`src/rtl/core_pkg.sv`:
```
// core_pkg: control-word types, writeback/load-width encodings and the
// pipeline bubble shared by the ID/EX and EX/MEM registers.
package core_pkg;
    typedef enum logic [1:0] {
        WB_ALU  = 2'b00,
        WB_CMP  = 2'b01,
        WB_PC4  = 2'b10,
        WB_LOAD = 2'b11
    } wb_type_e;
    typedef enum logic [1:0] {
        EXT_BYTE = 2'b00,
        EXT_HALF = 2'b01,
        EXT_WORD = 2'b10
    } dram_ext_e;
    typedef struct packed {
        logic      we_reg;
        logic      rd2_imm_sel;
        logic      rd1_pc_sel;
        logic      unsigned_sel;
        logic      we_dram;
        logic      is_load;
        logic [3:0] alu_sel;
        logic [1:0] comp_sel;
        wb_type_e  wb_type;
        dram_ext_e dram_extend;
    } ctrl_t;
    localparam ctrl_t CTRL_BUBBLE = '{
        we_reg: 1'b0, rd2_imm_sel: 1'b0, rd1_pc_sel: 1'b0, unsigned_sel: 1'b0,
        we_dram: 1'b0, is_load: 1'b0, alu_sel: 4'd0, comp_sel: 2'd0,
        wb_type: WB_ALU, dram_extend: EXT_WORD
    };
endpackage

```
`src/rtl/id_ex_stage_if.sv`:
```
// id_ex_stage_if: decode-side fields in, execute-side fields and hazard status out.
interface id_ex_stage_if #(parameter int XLEN = 32, parameter int CNT_W = 16);
    logic            id_valid, ex_valid;
    logic [XLEN-1:0] id_pc, id_rd1, id_rd2, id_imm;
    logic [XLEN-1:0] ex_pc, ex_rd1, ex_rd2, ex_imm;
    logic [4:0]      id_rs1, id_rs2, id_rd, ex_rs1, ex_rs2, ex_rd;
    logic            id_use_rs1, id_use_rs2, ex_use_rs1, ex_use_rs2;
    logic            id_we_reg, id_rd2_imm_sel, id_rd1_pc_sel, id_unsigned_sel, id_we_dram, id_is_load;
    logic            ex_we_reg, ex_rd2_imm_sel, ex_rd1_pc_sel, ex_unsigned_sel, ex_we_dram, ex_is_load;
    logic [3:0]      id_alu_sel, ex_alu_sel;
    logic [1:0]      id_comp_sel, id_wb_type, id_dram_extend;
    logic [1:0]      ex_comp_sel, ex_wb_type, ex_dram_extend;
    logic            ex_flush, stall;
    logic [CNT_W-1:0] stall_cnt, flush_cnt;
    modport master (
        output id_valid, id_pc, id_rd1, id_rd2, id_imm, id_rs1, id_rs2, id_rd, id_use_rs1, id_use_rs2,
               id_we_reg, id_rd2_imm_sel, id_rd1_pc_sel, id_unsigned_sel, id_we_dram, id_is_load,
               id_alu_sel, id_comp_sel, id_wb_type, id_dram_extend, ex_flush,
        input  ex_valid, ex_pc, ex_rd1, ex_rd2, ex_imm, ex_rs1, ex_rs2, ex_rd, ex_use_rs1, ex_use_rs2,
               ex_we_reg, ex_rd2_imm_sel, ex_rd1_pc_sel, ex_unsigned_sel, ex_we_dram, ex_is_load,
               ex_alu_sel, ex_comp_sel, ex_wb_type, ex_dram_extend, stall, stall_cnt, flush_cnt
    );
    modport slave (
        input  id_valid, id_pc, id_rd1, id_rd2, id_imm, id_rs1, id_rs2, id_rd, id_use_rs1, id_use_rs2,
               id_we_reg, id_rd2_imm_sel, id_rd1_pc_sel, id_unsigned_sel, id_we_dram, id_is_load,
               id_alu_sel, id_comp_sel, id_wb_type, id_dram_extend, ex_flush,
        output ex_valid, ex_pc, ex_rd1, ex_rd2, ex_imm, ex_rs1, ex_rs2, ex_rd, ex_use_rs1, ex_use_rs2,
               ex_we_reg, ex_rd2_imm_sel, ex_rd1_pc_sel, ex_unsigned_sel, ex_we_dram, ex_is_load,
               ex_alu_sel, ex_comp_sel, ex_wb_type, ex_dram_extend, stall, stall_cnt, flush_cnt
    );
endinterface

```
`src/rtl/id_ex_stage_load_use_detect.sv`:
```
// load_use_detect: flags an ID instruction that reads the register a load in EX is still fetching.
module load_use_detect (
    input  logic       id_valid_i,
    input  logic [4:0] id_rs1_i,
    input  logic [4:0] id_rs2_i,
    input  logic       id_use_rs1_i,
    input  logic       id_use_rs2_i,
    input  logic       ex_valid_i,
    input  logic       ex_is_load_i,
    input  logic [4:0] ex_rd_i,
    output logic       hazard_o
);
    assign hazard_o = id_valid_i & ex_valid_i & ex_is_load_i & (ex_rd_i != 5'd0) &
                      ((id_use_rs1_i & (id_rs1_i == ex_rd_i)) | (id_use_rs2_i & (id_rs2_i == ex_rd_i)));
endmodule

```
`src/rtl/id_ex_stage.sv`:
```
// id_ex_stage: ID/EX pipeline register with load-use stall, EX redirect flush
// and saturating stall/flush event counters.
module id_ex_stage
    import core_pkg::*;
#(
    parameter int XLEN  = 32,
    parameter int CNT_W = 16
) (
    input logic          clk,
    input logic          rst_n,
    id_ex_stage_if.slave bus
);
    typedef struct packed {
        logic            valid;
        logic [XLEN-1:0] pc, rd1, rd2, imm;
        logic [4:0]      rs1, rs2, rd;
        logic            use_rs1, use_rs2;
        ctrl_t           ctrl;
    } stage_t;
    stage_t stage_d, stage_q;
    logic [CNT_W-1:0] stall_cnt_d, stall_cnt_q, flush_cnt_d, flush_cnt_q;
    logic hazard;
    load_use_detect u_lud (
        .id_valid_i   (bus.id_valid),
        .id_rs1_i     (bus.id_rs1),
        .id_rs2_i     (bus.id_rs2),
        .id_use_rs1_i (bus.id_use_rs1),
        .id_use_rs2_i (bus.id_use_rs2),
        .ex_valid_i   (stage_q.valid),
        .ex_is_load_i (stage_q.ctrl.is_load),
        .ex_rd_i      (stage_q.rd),
        .hazard_o     (hazard)
    );
    assign bus.stall = hazard & ~bus.ex_flush;
    // Flush, hazard and an empty ID slot all collapse to the same bubble.
    always_comb begin
        stage_d      = '0;
        stage_d.ctrl = CTRL_BUBBLE;
        if (!(bus.ex_flush | hazard | ~bus.id_valid))
            stage_d = '{valid: 1'b1, pc: bus.id_pc, rd1: bus.id_rd1, rd2: bus.id_rd2, imm: bus.id_imm,
                        rs1: bus.id_rs1, rs2: bus.id_rs2, rd: bus.id_rd,
                        use_rs1: bus.id_use_rs1, use_rs2: bus.id_use_rs2,
                        ctrl: '{we_reg: bus.id_we_reg, rd2_imm_sel: bus.id_rd2_imm_sel,
                                rd1_pc_sel: bus.id_rd1_pc_sel, unsigned_sel: bus.id_unsigned_sel,
                                we_dram: bus.id_we_dram, is_load: bus.id_is_load,
                                alu_sel: bus.id_alu_sel, comp_sel: bus.id_comp_sel,
                                wb_type: wb_type_e'(bus.id_wb_type),
                                dram_extend: dram_ext_e'(bus.id_dram_extend)}};
        stall_cnt_d = (bus.stall & ~&stall_cnt_q) ? stall_cnt_q + CNT_W'(1) : stall_cnt_q;
        flush_cnt_d = (bus.ex_flush & ~&flush_cnt_q) ? flush_cnt_q + CNT_W'(1) : flush_cnt_q;
    end
    always_ff @(posedge clk or negedge rst_n) begin
        if (!rst_n) begin
            stage_q      <= '0;
            stage_q.ctrl <= CTRL_BUBBLE;
            stall_cnt_q  <= '0;
            flush_cnt_q  <= '0;
        end else begin
            stage_q     <= stage_d;
            stall_cnt_q <= stall_cnt_d;
            flush_cnt_q <= flush_cnt_d;
        end
    end
    assign bus.ex_valid        = stage_q.valid;
    assign bus.ex_pc           = stage_q.pc;
    assign bus.ex_rd1          = stage_q.rd1;
    assign bus.ex_rd2          = stage_q.rd2;
    assign bus.ex_imm          = stage_q.imm;
    assign bus.ex_rs1          = stage_q.rs1;
    assign bus.ex_rs2          = stage_q.rs2;
    assign bus.ex_rd           = stage_q.rd;
    assign bus.ex_use_rs1      = stage_q.use_rs1;
    assign bus.ex_use_rs2      = stage_q.use_rs2;
    assign bus.ex_we_reg       = stage_q.ctrl.we_reg;
    assign bus.ex_rd2_imm_sel  = stage_q.ctrl.rd2_imm_sel;
    assign bus.ex_rd1_pc_sel   = stage_q.ctrl.rd1_pc_sel;
    assign bus.ex_unsigned_sel = stage_q.ctrl.unsigned_sel;
    assign bus.ex_we_dram      = stage_q.ctrl.we_dram;
    assign bus.ex_is_load      = stage_q.ctrl.is_load;
    assign bus.ex_alu_sel      = stage_q.ctrl.alu_sel;
    assign bus.ex_comp_sel     = stage_q.ctrl.comp_sel;
    assign bus.ex_wb_type      = stage_q.ctrl.wb_type;
    assign bus.ex_dram_extend  = stage_q.ctrl.dram_extend;
    assign bus.stall_cnt       = stall_cnt_q;
    assign bus.flush_cnt       = flush_cnt_q;
endmodule

```
`src/flat_wrapper.sv`:
```
// flat-port wrapper written by rule: the top's interface ports become plain ports
module id_ex_stage_flat import core_pkg::*;
#(
    parameter int XLEN  = 32,
    parameter int CNT_W = 16
)
  (clk, rst_n, bus_id_valid, bus_id_pc, bus_id_rd1, bus_id_rd2, bus_id_imm, bus_id_rs1, bus_id_rs2, bus_id_rd, bus_id_use_rs1, bus_id_use_rs2, bus_id_we_reg, bus_id_rd2_imm_sel, bus_id_rd1_pc_sel, bus_id_unsigned_sel, bus_id_we_dram, bus_id_is_load, bus_id_alu_sel, bus_id_comp_sel, bus_id_wb_type, bus_id_dram_extend, bus_ex_flush, bus_ex_valid, bus_ex_pc, bus_ex_rd1, bus_ex_rd2, bus_ex_imm, bus_ex_rs1, bus_ex_rs2, bus_ex_rd, bus_ex_use_rs1, bus_ex_use_rs2, bus_ex_we_reg, bus_ex_rd2_imm_sel, bus_ex_rd1_pc_sel, bus_ex_unsigned_sel, bus_ex_we_dram, bus_ex_is_load, bus_ex_alu_sel, bus_ex_comp_sel, bus_ex_wb_type, bus_ex_dram_extend, bus_stall, bus_stall_cnt, bus_flush_cnt);
  id_ex_stage_if #(.XLEN(XLEN), .CNT_W(CNT_W)) bus_i ();
  input logic clk;
  input logic rst_n;
  input wire logic [$bits(bus_i.id_valid)-1:0] bus_id_valid;
  input wire logic [$bits(bus_i.id_pc)-1:0] bus_id_pc;
  input wire logic [$bits(bus_i.id_rd1)-1:0] bus_id_rd1;
  input wire logic [$bits(bus_i.id_rd2)-1:0] bus_id_rd2;
  input wire logic [$bits(bus_i.id_imm)-1:0] bus_id_imm;
  input wire logic [$bits(bus_i.id_rs1)-1:0] bus_id_rs1;
  input wire logic [$bits(bus_i.id_rs2)-1:0] bus_id_rs2;
  input wire logic [$bits(bus_i.id_rd)-1:0] bus_id_rd;
  input wire logic [$bits(bus_i.id_use_rs1)-1:0] bus_id_use_rs1;
  input wire logic [$bits(bus_i.id_use_rs2)-1:0] bus_id_use_rs2;
  input wire logic [$bits(bus_i.id_we_reg)-1:0] bus_id_we_reg;
  input wire logic [$bits(bus_i.id_rd2_imm_sel)-1:0] bus_id_rd2_imm_sel;
  input wire logic [$bits(bus_i.id_rd1_pc_sel)-1:0] bus_id_rd1_pc_sel;
  input wire logic [$bits(bus_i.id_unsigned_sel)-1:0] bus_id_unsigned_sel;
  input wire logic [$bits(bus_i.id_we_dram)-1:0] bus_id_we_dram;
  input wire logic [$bits(bus_i.id_is_load)-1:0] bus_id_is_load;
  input wire logic [$bits(bus_i.id_alu_sel)-1:0] bus_id_alu_sel;
  input wire logic [$bits(bus_i.id_comp_sel)-1:0] bus_id_comp_sel;
  input wire logic [$bits(bus_i.id_wb_type)-1:0] bus_id_wb_type;
  input wire logic [$bits(bus_i.id_dram_extend)-1:0] bus_id_dram_extend;
  input wire logic [$bits(bus_i.ex_flush)-1:0] bus_ex_flush;
  output wire logic [$bits(bus_i.ex_valid)-1:0] bus_ex_valid;
  output wire logic [$bits(bus_i.ex_pc)-1:0] bus_ex_pc;
  output wire logic [$bits(bus_i.ex_rd1)-1:0] bus_ex_rd1;
  output wire logic [$bits(bus_i.ex_rd2)-1:0] bus_ex_rd2;
  output wire logic [$bits(bus_i.ex_imm)-1:0] bus_ex_imm;
  output wire logic [$bits(bus_i.ex_rs1)-1:0] bus_ex_rs1;
  output wire logic [$bits(bus_i.ex_rs2)-1:0] bus_ex_rs2;
  output wire logic [$bits(bus_i.ex_rd)-1:0] bus_ex_rd;
  output wire logic [$bits(bus_i.ex_use_rs1)-1:0] bus_ex_use_rs1;
  output wire logic [$bits(bus_i.ex_use_rs2)-1:0] bus_ex_use_rs2;
  output wire logic [$bits(bus_i.ex_we_reg)-1:0] bus_ex_we_reg;
  output wire logic [$bits(bus_i.ex_rd2_imm_sel)-1:0] bus_ex_rd2_imm_sel;
  output wire logic [$bits(bus_i.ex_rd1_pc_sel)-1:0] bus_ex_rd1_pc_sel;
  output wire logic [$bits(bus_i.ex_unsigned_sel)-1:0] bus_ex_unsigned_sel;
  output wire logic [$bits(bus_i.ex_we_dram)-1:0] bus_ex_we_dram;
  output wire logic [$bits(bus_i.ex_is_load)-1:0] bus_ex_is_load;
  output wire logic [$bits(bus_i.ex_alu_sel)-1:0] bus_ex_alu_sel;
  output wire logic [$bits(bus_i.ex_comp_sel)-1:0] bus_ex_comp_sel;
  output wire logic [$bits(bus_i.ex_wb_type)-1:0] bus_ex_wb_type;
  output wire logic [$bits(bus_i.ex_dram_extend)-1:0] bus_ex_dram_extend;
  output wire logic [$bits(bus_i.stall)-1:0] bus_stall;
  output wire logic [$bits(bus_i.stall_cnt)-1:0] bus_stall_cnt;
  output wire logic [$bits(bus_i.flush_cnt)-1:0] bus_flush_cnt;
  assign bus_i.id_valid = bus_id_valid;
  assign bus_i.id_pc = bus_id_pc;
  assign bus_i.id_rd1 = bus_id_rd1;
  assign bus_i.id_rd2 = bus_id_rd2;
  assign bus_i.id_imm = bus_id_imm;
  assign bus_i.id_rs1 = bus_id_rs1;
  assign bus_i.id_rs2 = bus_id_rs2;
  assign bus_i.id_rd = bus_id_rd;
  assign bus_i.id_use_rs1 = bus_id_use_rs1;
  assign bus_i.id_use_rs2 = bus_id_use_rs2;
  assign bus_i.id_we_reg = bus_id_we_reg;
  assign bus_i.id_rd2_imm_sel = bus_id_rd2_imm_sel;
  assign bus_i.id_rd1_pc_sel = bus_id_rd1_pc_sel;
  assign bus_i.id_unsigned_sel = bus_id_unsigned_sel;
  assign bus_i.id_we_dram = bus_id_we_dram;
  assign bus_i.id_is_load = bus_id_is_load;
  assign bus_i.id_alu_sel = bus_id_alu_sel;
  assign bus_i.id_comp_sel = bus_id_comp_sel;
  assign bus_i.id_wb_type = bus_id_wb_type;
  assign bus_i.id_dram_extend = bus_id_dram_extend;
  assign bus_i.ex_flush = bus_ex_flush;
  assign bus_ex_valid = bus_i.ex_valid;
  assign bus_ex_pc = bus_i.ex_pc;
  assign bus_ex_rd1 = bus_i.ex_rd1;
  assign bus_ex_rd2 = bus_i.ex_rd2;
  assign bus_ex_imm = bus_i.ex_imm;
  assign bus_ex_rs1 = bus_i.ex_rs1;
  assign bus_ex_rs2 = bus_i.ex_rs2;
  assign bus_ex_rd = bus_i.ex_rd;
  assign bus_ex_use_rs1 = bus_i.ex_use_rs1;
  assign bus_ex_use_rs2 = bus_i.ex_use_rs2;
  assign bus_ex_we_reg = bus_i.ex_we_reg;
  assign bus_ex_rd2_imm_sel = bus_i.ex_rd2_imm_sel;
  assign bus_ex_rd1_pc_sel = bus_i.ex_rd1_pc_sel;
  assign bus_ex_unsigned_sel = bus_i.ex_unsigned_sel;
  assign bus_ex_we_dram = bus_i.ex_we_dram;
  assign bus_ex_is_load = bus_i.ex_is_load;
  assign bus_ex_alu_sel = bus_i.ex_alu_sel;
  assign bus_ex_comp_sel = bus_i.ex_comp_sel;
  assign bus_ex_wb_type = bus_i.ex_wb_type;
  assign bus_ex_dram_extend = bus_i.ex_dram_extend;
  assign bus_stall = bus_i.stall;
  assign bus_stall_cnt = bus_i.stall_cnt;
  assign bus_flush_cnt = bus_i.flush_cnt;
  id_ex_stage #(.XLEN(XLEN), .CNT_W(CNT_W)) u_core (.clk(clk), .rst_n(rst_n), .bus(bus_i));
endmodule
```
`config.mk`:
```
export PLATFORM = ihp-sg13g2
export DESIGN_NAME = id_ex_stage_flat
export DESIGN_NICKNAME = d
export VERILOG_FILES = /design/src/rtl/core_pkg.sv /design/src/rtl/id_ex_stage_if.sv /design/src/rtl/id_ex_stage_load_use_detect.sv /design/src/rtl/id_ex_stage.sv /design/src/flat_wrapper.sv
export SDC_FILE = /design/constraint.sdc
export NUM_CORES = 1
export LEC_CHECK = 0
export ABC_AREA = 1
export BUFFER_PORTS_ARGS = -buffer_cell sg13g2_buf_4
export CELL_PAD_IN_SITES_DETAIL_PLACEMENT = 2
export CELL_PAD_IN_SITES_GLOBAL_PLACEMENT = 2
export CORE_MARGIN = 18
export CORE_UTILIZATION = 31
export DETAILED_ROUTE_END_ITERATION = 8
export PLACE_DENSITY_LB_ADDON = 0.1
export SLEW_MARGIN = 20
export SYNTH_ARGS = -nofsm -noshare
export SYNTH_HDL_FRONTEND = slang
export SYNTH_SLANG_ARGS = --single-unit
```
`constraint.sdc`:
```
create_clock -name clk -period 1.9 [get_ports clk]
set_input_delay 0.38 -clock clk [delete_from_list [all_inputs] [get_ports clk]]
set_output_delay 0.38 -clock clk [all_outputs]
set_load 0.1 [all_outputs]
```
# Word-level counts from Yosys, hierarchy flattened
# Index checks and enable logic that the tools add are counted.
# W data, S select, Z words.
# totals
latchBits	0
in_bits	165
rom_bits	0
register_bits	194
output_inout_bits	195
word_cells	46
memories	0
mem_bits_rw	0
# classes
n_bitwise	14
n_reduce_logical	5
n_addsub	2
div	0
multipliers	0
order_cmp	0
mux	1
n_eq_ne	2
shift	0
# ops
op	n
$mux W162	1
$add A16 B1 Y16 const B	2
$reduce_and A16 Y1	2
$eq A5 B5 Y1	2
$and A1 B1 Y1	9
$reduce_bool A5 Y1	1
$or A1 B1 Y1	3
$logic_not A1 Y1	2
$not A1 Y1	2

# Depth between registers and ports, before layout
# Gate-level depths: netlist (run 1).
# depth
word_depth	7
depth_mapped	12
depth_no_buf	11

# Cells and area by module
# Synthesis (run 1) repeated with hierarchy kept, for this count alone.
# hier_totals
cells_unflattened	590
hier_area_um2	13092.7
# modules_own_cells
module	area_per_inst_um2	instances	seq_area_each_um2	cells_per_inst
id_ex_stage	12757.0	1	9503.8	553
load_use_detect	335.7	1	0.0	37

# Worst setup path before layout (run 1)
# Ideal clock, no wire load.
# synth_path
path_type	register to register
startpoint	register u_core.flush_cnt_q[0], in the netlist u_core.bus.flush_cnt[0]
endpoint	register u_core.flush_cnt_q[4], in the netlist u_core.bus.flush_cnt[4]
t_required_ns	1.781
arrival_time_ns	1.954
period_less_slack_ns	2.073
setup_ns	0.119
path_stages_with_launch	13
path_buffers	2
path_slack_ns	-0.173
path_cell_list	dfrbpq_1 > nand2_2 > nor3_2 > nand4_1 > nor3_2 > nand3_1 > nor3_2 > nand3_1 > buf_4 > nand2_2 > buf_8 > nand2_2 > nand2_2
# synth_between
elab_chain_len	3
# synth_rtl
element	line_no	text
start, declared	id_ex_stage.sv:21	logic [CNT_W-1:0] stall_cnt_d, stall_cnt_q, flush_cnt_d, flush_cnt_q;
start signal, assigned	id_ex_stage.sv:61	flush_cnt_q <= flush_cnt_d;
parallel branches: the longest is 3 deep, another holds $add A16 B1 Y16	-	
# Parallel ways; which one is timed is not known.
# A chain may end at the register's enable or synchronous reset.

# Worst setup path after layout (run 1)
# layout_path
startpoint	register u_core.stage_q (netlist bit u_core.bus.ex_rd[0])
endpoint	output port bus_stall
# layout_between
elab_chain_len	5
# layout_rtl
element	line_no	text
start, declared	id_ex_stage.sv:20	stage_t stage_d, stage_q;
start signal, assigned	id_ex_stage.sv:59	stage_q <= stage_d;
$eq A5 B5 Y1	id_ex_stage_load_use_detect.sv:14	((id_use_rs1_i & (id_rs1_i == ex_rd_i)) | (id_use_rs2_i & (id_rs2_i == ex_rd_i)));
$and A1 B1 Y1	id_ex_stage_load_use_detect.sv:14	
$or A1 B1 Y1	id_ex_stage_load_use_detect.sv:14	
$and A1 B1 Y1 *	id_ex_stage_load_use_detect.sv:13	assign hazard_o = id_valid_i & ex_valid_i & ex_is_load_i & (ex_rd_i != 5'd0) &
$and A1 B1 Y1 *	id_ex_stage.sv:34	assign bus.stall = hazard & ~bus.ex_flush;
end, declared	flat_wrapper.sv:52	output wire logic [$bits(bus_i.stall)-1:0] bus_stall;
# Mark *: on every way between the ends. The rest lies on a longest branch, timed or not.

==> summary.md, run 1 <==
| Metric | Value |
|---|---|
| Status | `finished, violations left` |
| Failing checks | `max-fanout violations` |
| Clock root buffer | `buf_8` |
| CP endpoint kind | `output pin` |
| # clock sinks | `194` |
| WL/cell | `36.7 um` |
| Ratio of cells with drive above 1 in the final layout | `0.438` |
| Post-synth top area cell | `dfrbpq_1` |
| Clk pin slew, worst setup/hold paths | `0.03 ns` |
| Initial Utilization | `0.313` |
| Power density over the cells | `535 nW/um^2` |
| Number of detailed-route iterations in the first pass | `4` |
| Yosys Warn Count | `1` |
| Die Footprint | `58500 um^2` |
| Sequential fraction of the synthesis area | `0.724` |
| Seq cells post-synth | `194` |
| Post-place setup slack | `0.0533 ns` |
| Cell count after synthesis | `595` |
| Htree depth | `5` |
| Metal2 Wirelength | `21500 um` |
| RePlAce Congestion | `0.620` |
| Nets | `1226` |
| CTS tree | `done` |
| TAP cells | `0` |
| Worst skew pair latency | `0.37 ns` |
| Worst VDD drop | `10500 uV` |
| Synth top area cells | `dfrbpq_1 72%, nor2b_1 11%, nand3_1 2.6%` |
| Via density | `5.29` |
| Synth cell types | `22` |
| Syn_area_per_cell | `22.1 um^2` |
| Routed vias | `5624` |
| Critical Path Source Type | `flop` |
| Slew @ Worst Pin | `0.251 ns` |
| Mapped Area | `13100 um^2` |
| Largest net degree at the start of global routing | `17` |
| Leakage | `1510 nW` |
| R2R Setup Slk | `0.17 ns` |
| Antenna violations before repair | `0` |
| Max Cap Viol | `0` |
| Critical path required time | `1.52 ns` |
| Hold Fails Final Rpt | `0` |
| Area grow syn2layout | `55.1%` |
| Syn nets | `760` |
| Most common cell in the synthesized netlist | `dfrbpq_1` |
| Util after Layout | `0.485` |
| I/O Buffers | `359` |
| Vias in the first global route | `6585` |
| Final std cells w/o fill | `1064` |
| Critical path data arrival time | `1.39 ns` |
| Most frequent cells after synthesis | `194 x dfrbpq_1, 163 x nor2b_1, 43 x nand2_1, 38 x nand3_1, 32 x inv_1` |
| Final wirelength | `39100 um` |
| Fmax | `565 MHz` |
| Hold WS | `0.136 ns` |
| Fin Setup TNS | `0 ns` |
| Num CTS Buffers | `49` |
| Final Max Tran Viols | `0` |
| DRC violations left | `0` |
| Final setup viols | `0` |
| Die X | `242 um` |
| Core box area | `41900 um^2` |
| Row cnt | `54` |
| First-pass GRT wire length | `56500 um` |
| DR iter-0 viols | `218` |
| Die height | `242 um` |
| Final period utilization | `0.931` |
| Overall routing resource usage | `0.0891` |
| HPWL Detailed | `32600 um` |
| Yosys top cell area share | `0.724` |
| RSZ-0062 raised after global routing | `yes` |
| Top Ports | `360` |
| Slew Limit Headroom | `0.900` |
| CTS Buffer Depth | `3` |
| Metal4 WL post-DR | `339 um` |
| Critical path peak fanout | `4` |
| Metal3 WL | `17300 um` |
| Grt total ovfl | `0` |
| Max-fanout violation count | `1` |
| Primary FF master, synth | `dfrbpq_1` |
| Setup ws final | `0.131 ns` |
| Kind of critical path | `flop to output pin` |
| DRT antenna net count | `0` |
| Layout Skew | `0.00836 ns` |
| Post-layout min period | `1.77 ns` |
| Worst min path class | `input pin to flop` |
| Number of diodes | `0` |
| Placed insts | `1008` |
-- layout by cell type, fill, tap and decap left out --
cell / synthesis / routed
buf_16: 0 / 16
nand2_1: 43 / 43
inv_1: 32 / 34
dfrbpq_2: 0 / 10
nor2b_1: 163 / 163
nor4_1: 1 / 1
nand3b_1: 1 / 1
nor3_1: 3 / 3
buf_8: 2 / 38
a221oi_1: 3 / 3
nand3_1: 38 / 38
a21oi_1: 7 / 7
nor2_1: 24 / 23
buf_2: 1 / 9
xor2_1: 8 / 8
o21ai_1: 7 / 7
buf_4: 4 / 362
xnor2_1: 9 / 9
buf_1: 20 / 69
dfrbpq_1: 194 / 184
nand2b_1: 2 / 2
nand4_1: 3 / 3
nor3_2: 6 / 6
nand2_2: 24 / 24
nor2_2: 0 / 1
-- final cells by class --
class	instances	area (um^2)
multi-input cells	342	3190
flip-flops and latches	194	9520
fillers	2536	21600
clock inverters	2	10.9
clock buffers	52	1530
inverters	32	174
repair buffers	442	5930
-- metrics by stage --
step	instance area, um^2	power [mW]
2_1_floorplan	13100	6.62
3_3_place_gp	18800	7.16
3_5_place_dp	18800	7.19
4_1_cts	20300	11.0
5_1_grt	20400	11.2
6_report	20400	10.9
-- path summary, 6_finish.rpt --
path,start,end,depth (start not counted)
min in group asynchronous,rst_n,u_core.bus.ex_rs1[0]$_DFF_PN0_,2
worst max-delay path,u_core.bus.ex_rd[0]$_DFF_PN0_,bus_stall,9
worst min register to register,u_core.bus.flush_cnt[8]$_DFFE_PN0P_,u_core.bus.flush_cnt[8]$_DFFE_PN0P_,2
worst max register to register,u_core.bus.flush_cnt[0]$_DFFE_PN0P_,u_core.bus.flush_cnt[2]$_DFFE_PN0P_,11
worst min-delay path,bus_id_dram_extend[1],u_core.bus.ex_dram_extend[1]$_DFF_PN1_,2
max in group asynchronous,rst_n,u_core.bus.ex_imm[9]$_DFF_PN0_,4
-- critical path, cell delays in order, from the launching register on --
cell,delay (ns)
dfrbpq_1,0.22
inv_1,0.09
nand2_1,0.06
o21ai_1,0.07
nor2_1,0.07
nand4_1,0.12
nand2_1,0.06
nand2_1,0.10
nor2_2,0.10
buf_8,0.13
-- layer usage --
layer,up-vias,part of all wire,global-route usage
Metal5,-,0.00015,0
Metal4,2,0.0087,0.000150
Metal3,20,0.44,0.142
Metal2,2646,0.55,0.222
Metal1,2956,-,-
-- report_power, final --
group	switching, mW	internal, mW	total [mW]
registers	0.0683	5.73	5.80
logic	0.861	0.471	1.33
clock network	1.24	2.52	3.76
-- kinds of logic (layout without fill, tap and decap cells) --
kind of cell / count (synthesis) / in the layout / synth area share
DFF: 194 / 194 / 0.724
xor gates and xnor gates: 17 / 17 / 0.0188
buffers and inverters: 59 / 528 / 0.0330
and+or+nand+nor: 308 / 308 / 0.211
AOI/OAI and AO/OA: 17 / 17 / 0.0130
-- what timing repair did --
action | 4_1_cts | 5_1_grt
setup endpoints to repair | 0 | 9
setup buffers | 0 | 2
hold buffers | 0 | 0
gates resized for setup | 0 | 4
(Power assumes the default switching activity.)
==> run 2: changes to the inputs <==
--- a/config.mk
+++ b/config.mk
@@ -5,7 +5,6 @@
 export SDC_FILE = /design/constraint.sdc
 export NUM_CORES = 1
 export LEC_CHECK = 0
-export ABC_AREA = 1
 export BUFFER_PORTS_ARGS = -buffer_cell sg13g2_buf_4
 export CELL_PAD_IN_SITES_DETAIL_PLACEMENT = 2
 export CELL_PAD_IN_SITES_GLOBAL_PLACEMENT = 2
==> summary.md, run 2 <==
| Metric | Value |
|---|---|
| Grt total ovfl | `0 (unchanged)` |
| Cell count after synthesis | `678 (+14%)` |
| Syn_area_per_cell | `20.0 um^2 (-9.2%)` |
| Most common cell in the synthesized netlist | `dfrbpq_1` |
| CP endpoint kind | `output pin` |
| Synth top area cells | `dfrbpq_1 70%, nor2_1 8.6%, inv_1 6.9%` |
| Htree depth | `5 (unchanged)` |
| Hold Startpoint | `bus_id_dram_extend[1]` |
| Overall routing resource usage | `0.0816 (-0.00756)` |
| Row cnt | `55 (+1.9%)` |
| Post-layout min period | `1.78 ns (+0.0132 ns)` |
| Area grow syn2layout | `51.2%` |
| Critical path peak fanout | `4 (unchanged)` |
| DRT antenna net count | `0 (unchanged)` |
| Max Cap Viol | `0 (unchanged)` |
| Hold_buf cts | `0 (unchanged)` |
| Sequential fraction of the synthesis area | `0.700 (-0.0241)` |
| RePlAce Congestion | `0.589 (-5.0%)` |
| Ratio of cells with drive above 1 in the final layout | `0.394 (-0.0440)` |
| DRC violations left | `0 (unchanged)` |
| Die Footprint | `60200 um^2 (+2.9%)` |
| Primary FF master, synth | `dfrbpq_1` |
| Commonest non-fill, non-tap cells in the layout | `359 x buf_4, 194 x dfrbpq_1, 173 x inv_1` |
| Final wirelength | `36900 um (-5.5%)` |
| Crit-path cells | `xor2_1, nor4_2, a22oi_1, nor2_2, buf_4` |
| Top Ports | `360 (unchanged)` |
| Initial Utilization | `0.313 (about the same)` |
| Final period utilization | `0.938 (+0.00693)` |
| Mapped Area | `13600 um^2 (+3.4%)` |
| Largest stage delay, worst path | `0.26 ns (+0.04 ns)` |
| WL/cell | `32.5 um (-12%)` |
| Final setup viols | `0 (unchanged)` |
| Commonest non-fill, non-tap cell in the layout | `buf_4` |
| Antenna violations before repair | `0 (unchanged)` |
| CTS Buffer Depth | `3 (unchanged)` |
| Delay-heaviest family, CP | `simple AND/OR/NAND/NOR gates` |
| # clock sinks | `194 (unchanged)` |
| Postcts setup bufs | `0 (unchanged)` |
| Kind of critical path | `flop to output pin` |
| Syn nets | `843 (+11%)` |
| RR Endpoint | `u_core.bus.stall_cnt[10]$_DFFE_PN0P_` |
| Die X | `245 um (+1.5%)` |
| Synth cell types | `31 (+41%)` |
| Failing checks | `max-fanout violations` |
| Number of diodes | `0 (unchanged)` |
| Post-synth top area cell | `dfrbpq_1` |
| Worst skew pair latency | `0.37 ns (about the same)` |
| Hold Fails Final Rpt | `0 (unchanged)` |
| Final Max Tran Viols | `0 (unchanged)` |
| Fin area | `20500 um^2 (+0.87%)` |
| TAP cells | `0 (unchanged)` |
| Core box area | `43400 um^2 (+3.5%)` |
| RSZ-0062 raised after global routing | `no` |
| Vias in the first global route | `6379 (-3.1%)` |
| Routed vias | `5545 (-1.4%)` |
| Yosys Warn Count | `1 (unchanged)` |
| Most frequent cells after synthesis | `194 x dfrbpq_1, 171 x inv_1, 160 x nor2_1, 24 x xor2_1, 13 x nand3_1` |
| Leakage | `1580 nW (+4.2%)` |
| Largest net degree at the start of global routing | `17 (unchanged)` |
| Yosys top cell area share | `0.700 (-0.0241)` |
| Worst min path class | `input pin to flop` |
| Critical path data arrival time | `1.40 ns (about the same)` |
| DR iter-0 viols | `157 (-28%)` |
| CTS tree | `done` |
| Fin Setup TNS | `0 ns (unchanged)` |
| I/O Buffers | `359 (unchanged)` |
| Placement Cell Area | `19000 um^2 (+1.2%)` |
| Area occupied by multi-input gates | `2720 um^2 (-15%)` |
| Post-CTS Resized | `0 (unchanged)` |
| Critical Path Source Type | `flop` |
| Via density | `4.88 (-7.7%)` |
| Layout Skew | `0.00466 ns (-0.00370 ns)` |
| Critical path required time | `1.52 ns (about the same)` |
| WP depth | `5 (-4)` |
| Worst VDD drop | `24900 uV (+140%)` |
| Nets | `1302 (+6.2%)` |
| # fillers | `2715 (+7.1%)` |
| Slowest cell on crit path | `dfrbpq_1` |
| HPWL Detailed | `31100 um (-4.7%)` |
| Endpoint, Worst Hold | `u_core.bus.ex_dram_extend[1]$_DFF_PN1_` |
| Number of detailed-route iterations in the first pass | `4 (unchanged)` |
| WP buf/inv | `1 (-1)` |
| Fmax | `561 MHz (-0.74%)` |
| Power density over the cells | `541 nW/um^2 (+1.2%)` |
| Status | `finished, violations left` |
| Clock root buffer | `buf_8` |
| R2R Setup Slk | `0.39 ns (+0.22 ns)` |
| Seq cells post-synth | `194 (unchanged)` |
| Reg area | `9500 um^2 (-0.19%)` |
| Num CTS Buffers | `49 (unchanged)` |
| Slew @ Worst Pin | `0.358 ns (+0.107 ns)` |
| First-pass GRT wire length | `53600 um (-5.1%)` |
| Worst R2R Path Depth | `6 (-5)` |
| Die height | `245 um (+1.5%)` |
| Clk pin slew, worst setup/hold paths | `0.03 ns (about the same)` |
| WHS Path Cells | `2 (unchanged)` |
| Slew Limit Headroom | `0.857 (-0.0425)` |
| Worst r2r src | `u_core.bus.stall_cnt[0]$_DFFE_PN0P_` |
| Max-fanout violation count | `1 (unchanged)` |
-- run 2: cell count changes after synthesis, sizes merged, moves of 7 or more --
cell	delta
inv	+139
xor2	+16
nor4	+7
nor2	+144
nand2	-59
nand4	+8
nand3	-25
nor2b	-161
-- run 2: through the flow --
| stage | hold WS, ns | setup WS [ns] | utilization | std cells | power (mW) |
|---|---|---|---|---|---|
| 2_1_floorplan | 0.436 | 0.0773 | - | 678 | 6.83 |
| 3_3_place_gp | 0.291 | 0.236 | 0.438 | 1086 | 7.43 |
| 3_5_place_dp | 0.292 | 0.205 | 0.438 | 1086 | 7.45 |
| 4_1_cts | 0.114 | 0.0983 | 0.473 | 1137 | 11.2 |
| 5_1_grt | 0.0954 | 0.0142 | 0.473 | 1137 | 11.5 |
| 6_report | 0.135 | 0.118 | 0.473 | 1137 | 11.1 |
-- run 2: worst max path at each step --
stage	start	endpoint	slack [ns]
floorplan	u_core.bus.ex_rd[2]$_DFF_PN0_	bus_stall	0.08
global placement	bus_id_rs1[2]	u_core.bus.ex_pc[21]$_DFF_PN0_	0.24
detailed placement	bus_id_valid	u_core.bus.stall_cnt[3]$_DFFE_PN0P_	0.20
CTS	u_core.bus.ex_rd[2]$_DFF_PN0_	bus_stall	0.1
global route	u_core.bus.ex_rd[2]$_DFF_PN0_	bus_stall	0.01
finish	u_core.bus.ex_rd[2]$_DFF_PN0_	bus_stall	0.12
-- run 2: cell type report --
| class | instances | area share |
|---|---|---|
| clock inverters | 2 | 0.000530 |
| flip-flops and latches | 194 | 0.463 |
| multi-input cells | 288 | 0.132 |
| repair buffers | 433 | 0.286 |
| inverters | 171 | 0.0453 |
| clock buffers | 49 | 0.0732 |
-- run 2: cells by family (layout without fill, tap and decap cells) --
kind of cell,after synthesis,in the layout,synth area share
AO/OA/AOI/OAI,12,12,0.00962
XOR/XNOR,34,34,0.0363
buffers and inverters,196,655,0.100
flip-flops,194,194,0.700
multiplexers,3,3,0.00401
AND/OR/NAND/NOR,239,239,0.150
-- run 2: layer usage --
metal	track usage	wire length, um
Metal3	0.135	17000
Metal2	0.198	19800
Metal4	0	80
Metal5	0	0
-- run 2: power by group --
| group | total, mW | switching [mW] | internal, mW |
|---|---|---|---|
| registers | 5.87 | 0.0924 | 5.78 |
| clock network | 3.74 | 1.23 | 2.50 |
| logic | 1.51 | 1.03 | 0.483 |
| total | 11.1 | 2.35 | 8.77 |
==> run 3: changes to the inputs <==
--- a/config.mk
+++ b/config.mk
@@ -6,6 +6,7 @@
 export NUM_CORES = 1
 export LEC_CHECK = 0
 export BUFFER_PORTS_ARGS = -buffer_cell sg13g2_buf_4
+export CAP_MARGIN = 0
 export CELL_PAD_IN_SITES_DETAIL_PLACEMENT = 2
 export CELL_PAD_IN_SITES_GLOBAL_PLACEMENT = 2
 export CORE_MARGIN = 18
==> constraint.sdc (replaced) <==
create_clock -name clk -period 1.75 [get_ports clk]
set_input_delay 0.35 -clock clk [delete_from_list [all_inputs] [get_ports clk]]
set_output_delay 0.35 -clock clk [all_outputs]
set_load 0.1 [all_outputs]
==> summary.md, run 3 (synthesis results as in run 2) <==
| Metric | Value |
|---|---|
| Status | `finished, violations left` |
| Failing checks | `max-fanout violations` |
| Max Cap Viol | `0 (unchanged)` |
| Area grow syn2layout | `52.0%` |
| DRC violations left | `0 (unchanged)` |
| Largest net degree at the start of global routing | `17 (unchanged)` |
| RR Endpoint | `u_core.bus.stall_cnt[12]$_DFFE_PN0P_` |
| DR iter-0 viols | `170 (+8.3%)` |
| Final Max Tran Viols | `0 (unchanged)` |
| Worst min path class | `input pin to flop` |
| First-pass GRT wire length | `53200 um (-0.73%)` |
| Overall routing resource usage | `0.0814 (-0.000206)` |
| Worst VDD drop | `11100 uV (-55%)` |
| Slew Limit Headroom | `0.870 (+0.0123)` |
| Final wirelength | `36900 um (-0.21%)` |
| Slew @ Worst Pin | `0.327 ns (-0.0308 ns)` |
| Fmax | `597 MHz` |
| I/O Buffers | `359 (unchanged)` |
| Die Footprint | `60200 um^2 (unchanged)` |
| Max-fanout violation count | `1 (unchanged)` |
| Fin area | `20600 um^2 (+0.49%)` |
| Largest stage delay, worst path | `0.20 ns (-0.06 ns)` |
| Routed vias | `5568 (+0.41%)` |
| Row cnt | `55 (unchanged)` |
| Global-route Metal4 utilization | `0.0000720 (+0.0000720)` |
| DRT antenna net count | `0 (unchanged)` |
| Hold Fails Final Rpt | `0 (unchanged)` |
| Nets | `1305 (+0.23%)` |
| Power density over the cells | `586 nW/um^2 (+8.3%)` |
| Slowest cell on crit path | `dfrbpq_2` |
| Hold WS | `0.104 ns (-0.0306 ns)` |
| Number of detailed-route iterations in the first pass | `4 (unchanged)` |
| Worst r2r src | `u_core.bus.ex_rd[2]$_DFF_PN0_` |
| Clock power frac | `0.338 (+0.002)` |
| Post-layout min period | `1.67 ns` |
| Initial Utilization | `0.313 (unchanged)` |
| Num CTS Buffers | `49 (unchanged)` |
| Critical path required time | `1.40 ns (-0.12 ns)` |
| Final setup viols | `0 (unchanged)` |
| Layout Skew | `0.00590 ns (+0.00124 ns)` |
| Metal3 Use GR | `0.134 (-0.00101)` |
| Worst R2R Path Depth | `8 (+2)` |
| Top Ports | `360 (unchanged)` |
| CP endpoint kind | `output pin` |
| Number of diodes | `0 (unchanged)` |
| Htree depth | `5 (unchanged)` |
| Commonest non-fill, non-tap cell in the layout | `buf_4` |
| CTS Buffer Depth | `3 (unchanged)` |
| Busiest grt layer | `Metal2` |
| P_int | `9.54 mW (+8.8%)` |
| Hold Startpoint | `bus_id_dram_extend[1]` |
| Critical Path Source Type | `flop` |
| WHS Path Cells | `2 (unchanged)` |
| Grt total ovfl | `0 (unchanged)` |
| Switching Share | `0.212 (+0.000264)` |
| Kind of critical path | `flop to output pin` |
| # clock sinks | `194 (unchanged)` |
| Hold_buf cts | `0 (unchanged)` |
| Psw | `2.56 mW (+9.0%)` |
| Commonest non-fill, non-tap cells in the layout | `361 x buf_4, 189 x dfrbpq_1, 173 x inv_1` |
| Clock root buffer | `buf_8` |
| R2R Setup Slk | `0.24 ns (-0.15 ns)` |
| Ratio of cells with drive above 1 in the final layout | `0.398 (+0.00353)` |
| TAP cells | `0 (unchanged)` |
| Crit-path cells | `xor2_1, nor4_2, a22oi_1, nor2_2, buf_8` |
| Clk pin slew, worst setup/hold paths | `0.03 ns (about the same)` |
| Leakage | `1570 nW (-0.15%)` |
| # fillers | `2692 (-0.85%)` |
| Die X | `245 um (unchanged)` |
| Logic pwr share | `0.135 (about the same)` |
| Metal2 Resource Use GR | `0.198 (+0.000288)` |
| CTS tree | `done` |
| Critical path peak fanout | `4 (unchanged)` |
| Vias in the first global route | `6300 (-1.2%)` |
| HPWL Detailed | `30700 um (-1.4%)` |
| Antenna violations before repair | `0 (unchanged)` |
| Via density | `4.88 (about the same)` |
| Placement Cell Area | `19100 um^2 (+0.26%)` |
| RePlAce Congestion | `0.597 (+1.4%)` |
| Critical path data arrival time | `1.32 ns (-0.08 ns)` |
| Final period utilization | `0.957` |
| Core box area | `43400 um^2 (unchanged)` |
| Worst skew pair latency | `0.37 ns (about the same)` |
| Endpoint, Worst Hold | `u_core.bus.ex_dram_extend[1]$_DFF_PN1_` |
| Die height | `245 um (unchanged)` |
| WL/cell | `32.3 um (-0.65%)` |
| Flop pwr share | `0.527 (about the same)` |
## run 3: cell types whose count changed in the layout (fill, tap and decap cells not counted), sizes merged
cell / delta
buf: +5
## run 3: cell type report
cell class | instances | area, um^2 | share of cell area
timing repair buffer | 436 | 5950 | 0.288
clock buffer | 51 | 1520 | 0.0736
sequential | 194 | 9510 | 0.461
clock inverter | 2 | 10.9 | 0.000528
multi-input combinational | 288 | 2720 | 0.132
inverter | 171 | 931 | 0.0451
## run 3: critical path, delay by kind of cell, from the launching register on
kind	cells	cell delay [ns]
flip-flops	1	0.20
AO/OA/AOI/OAI	1	0.16
buffers and inverters	1	0.14
AND/OR/NAND/NOR	2	0.33
XOR/XNOR	1	0.11
## run 3: worst max-delay path by stage
stage,startpoint,end,slack [ns],cells after the start
floorplan,u_core.bus.ex_rd[2]$_DFF_PN0_,bus_stall,0.15,6
global placement,bus_id_rs1[2],u_core.bus.ex_rd1[24]$_DFF_PN0_,0.1,9
detailed placement,bus_id_valid,u_core.bus.stall_cnt[12]$_DFFE_PN0P_,0.06,8
CTS,u_core.bus.ex_rd[2]$_DFF_PN0_,bus_stall,0.02,5
global route,u_core.bus.ex_rd[2]$_DFF_PN0_,bus_stall,-0.01,5
finish,u_core.bus.ex_rd[2]$_DFF_PN0_,bus_stall,0.08,5
## run 3: power by group through the flow
stage | registers, mW | clock network, mW | logic [mW]
final | 6.38 | 4.09 | 1.64
after global routing | 6.40 | 4.35 | 1.72
after CTS | 6.38 | 4.17 | 1.66
after detailed placement | 6.44 | 0 | 1.65
after global placement | 6.43 | 0 | 1.64
after floorplan | 7.20 | 0 | 0.218
## run 3: metrics by stage
stage          TNS [ns]   util  setup slack, ns  power [mW]  cells
6_report              0  0.475           0.0751        12.1   1142
5_1_grt         -0.0113  0.475          -0.0113        12.5   1142
4_1_cts               0  0.475           0.0237        12.2   1138
3_5_place_dp          0  0.439           0.0589        8.09   1085
3_3_place_gp          0  0.439           0.0960        8.07   1085
2_1_floorplan         0      -            0.150        7.42    678
## run 3: what timing repair did
action	in CTS	in global routing
setup buffers	0	4
hold endpoints to repair	0	0
pin swaps	0	4
gates resized for setup	1	0
setup endpoints to repair	1	1
## run 3: routing by layer
layer | part of all wire | wire length (um)
Metal2 | 0.53 | 19600
Metal3 | 0.46 | 17100
Metal4 | 0.0053 | 194
Metal5 | 0 | 0
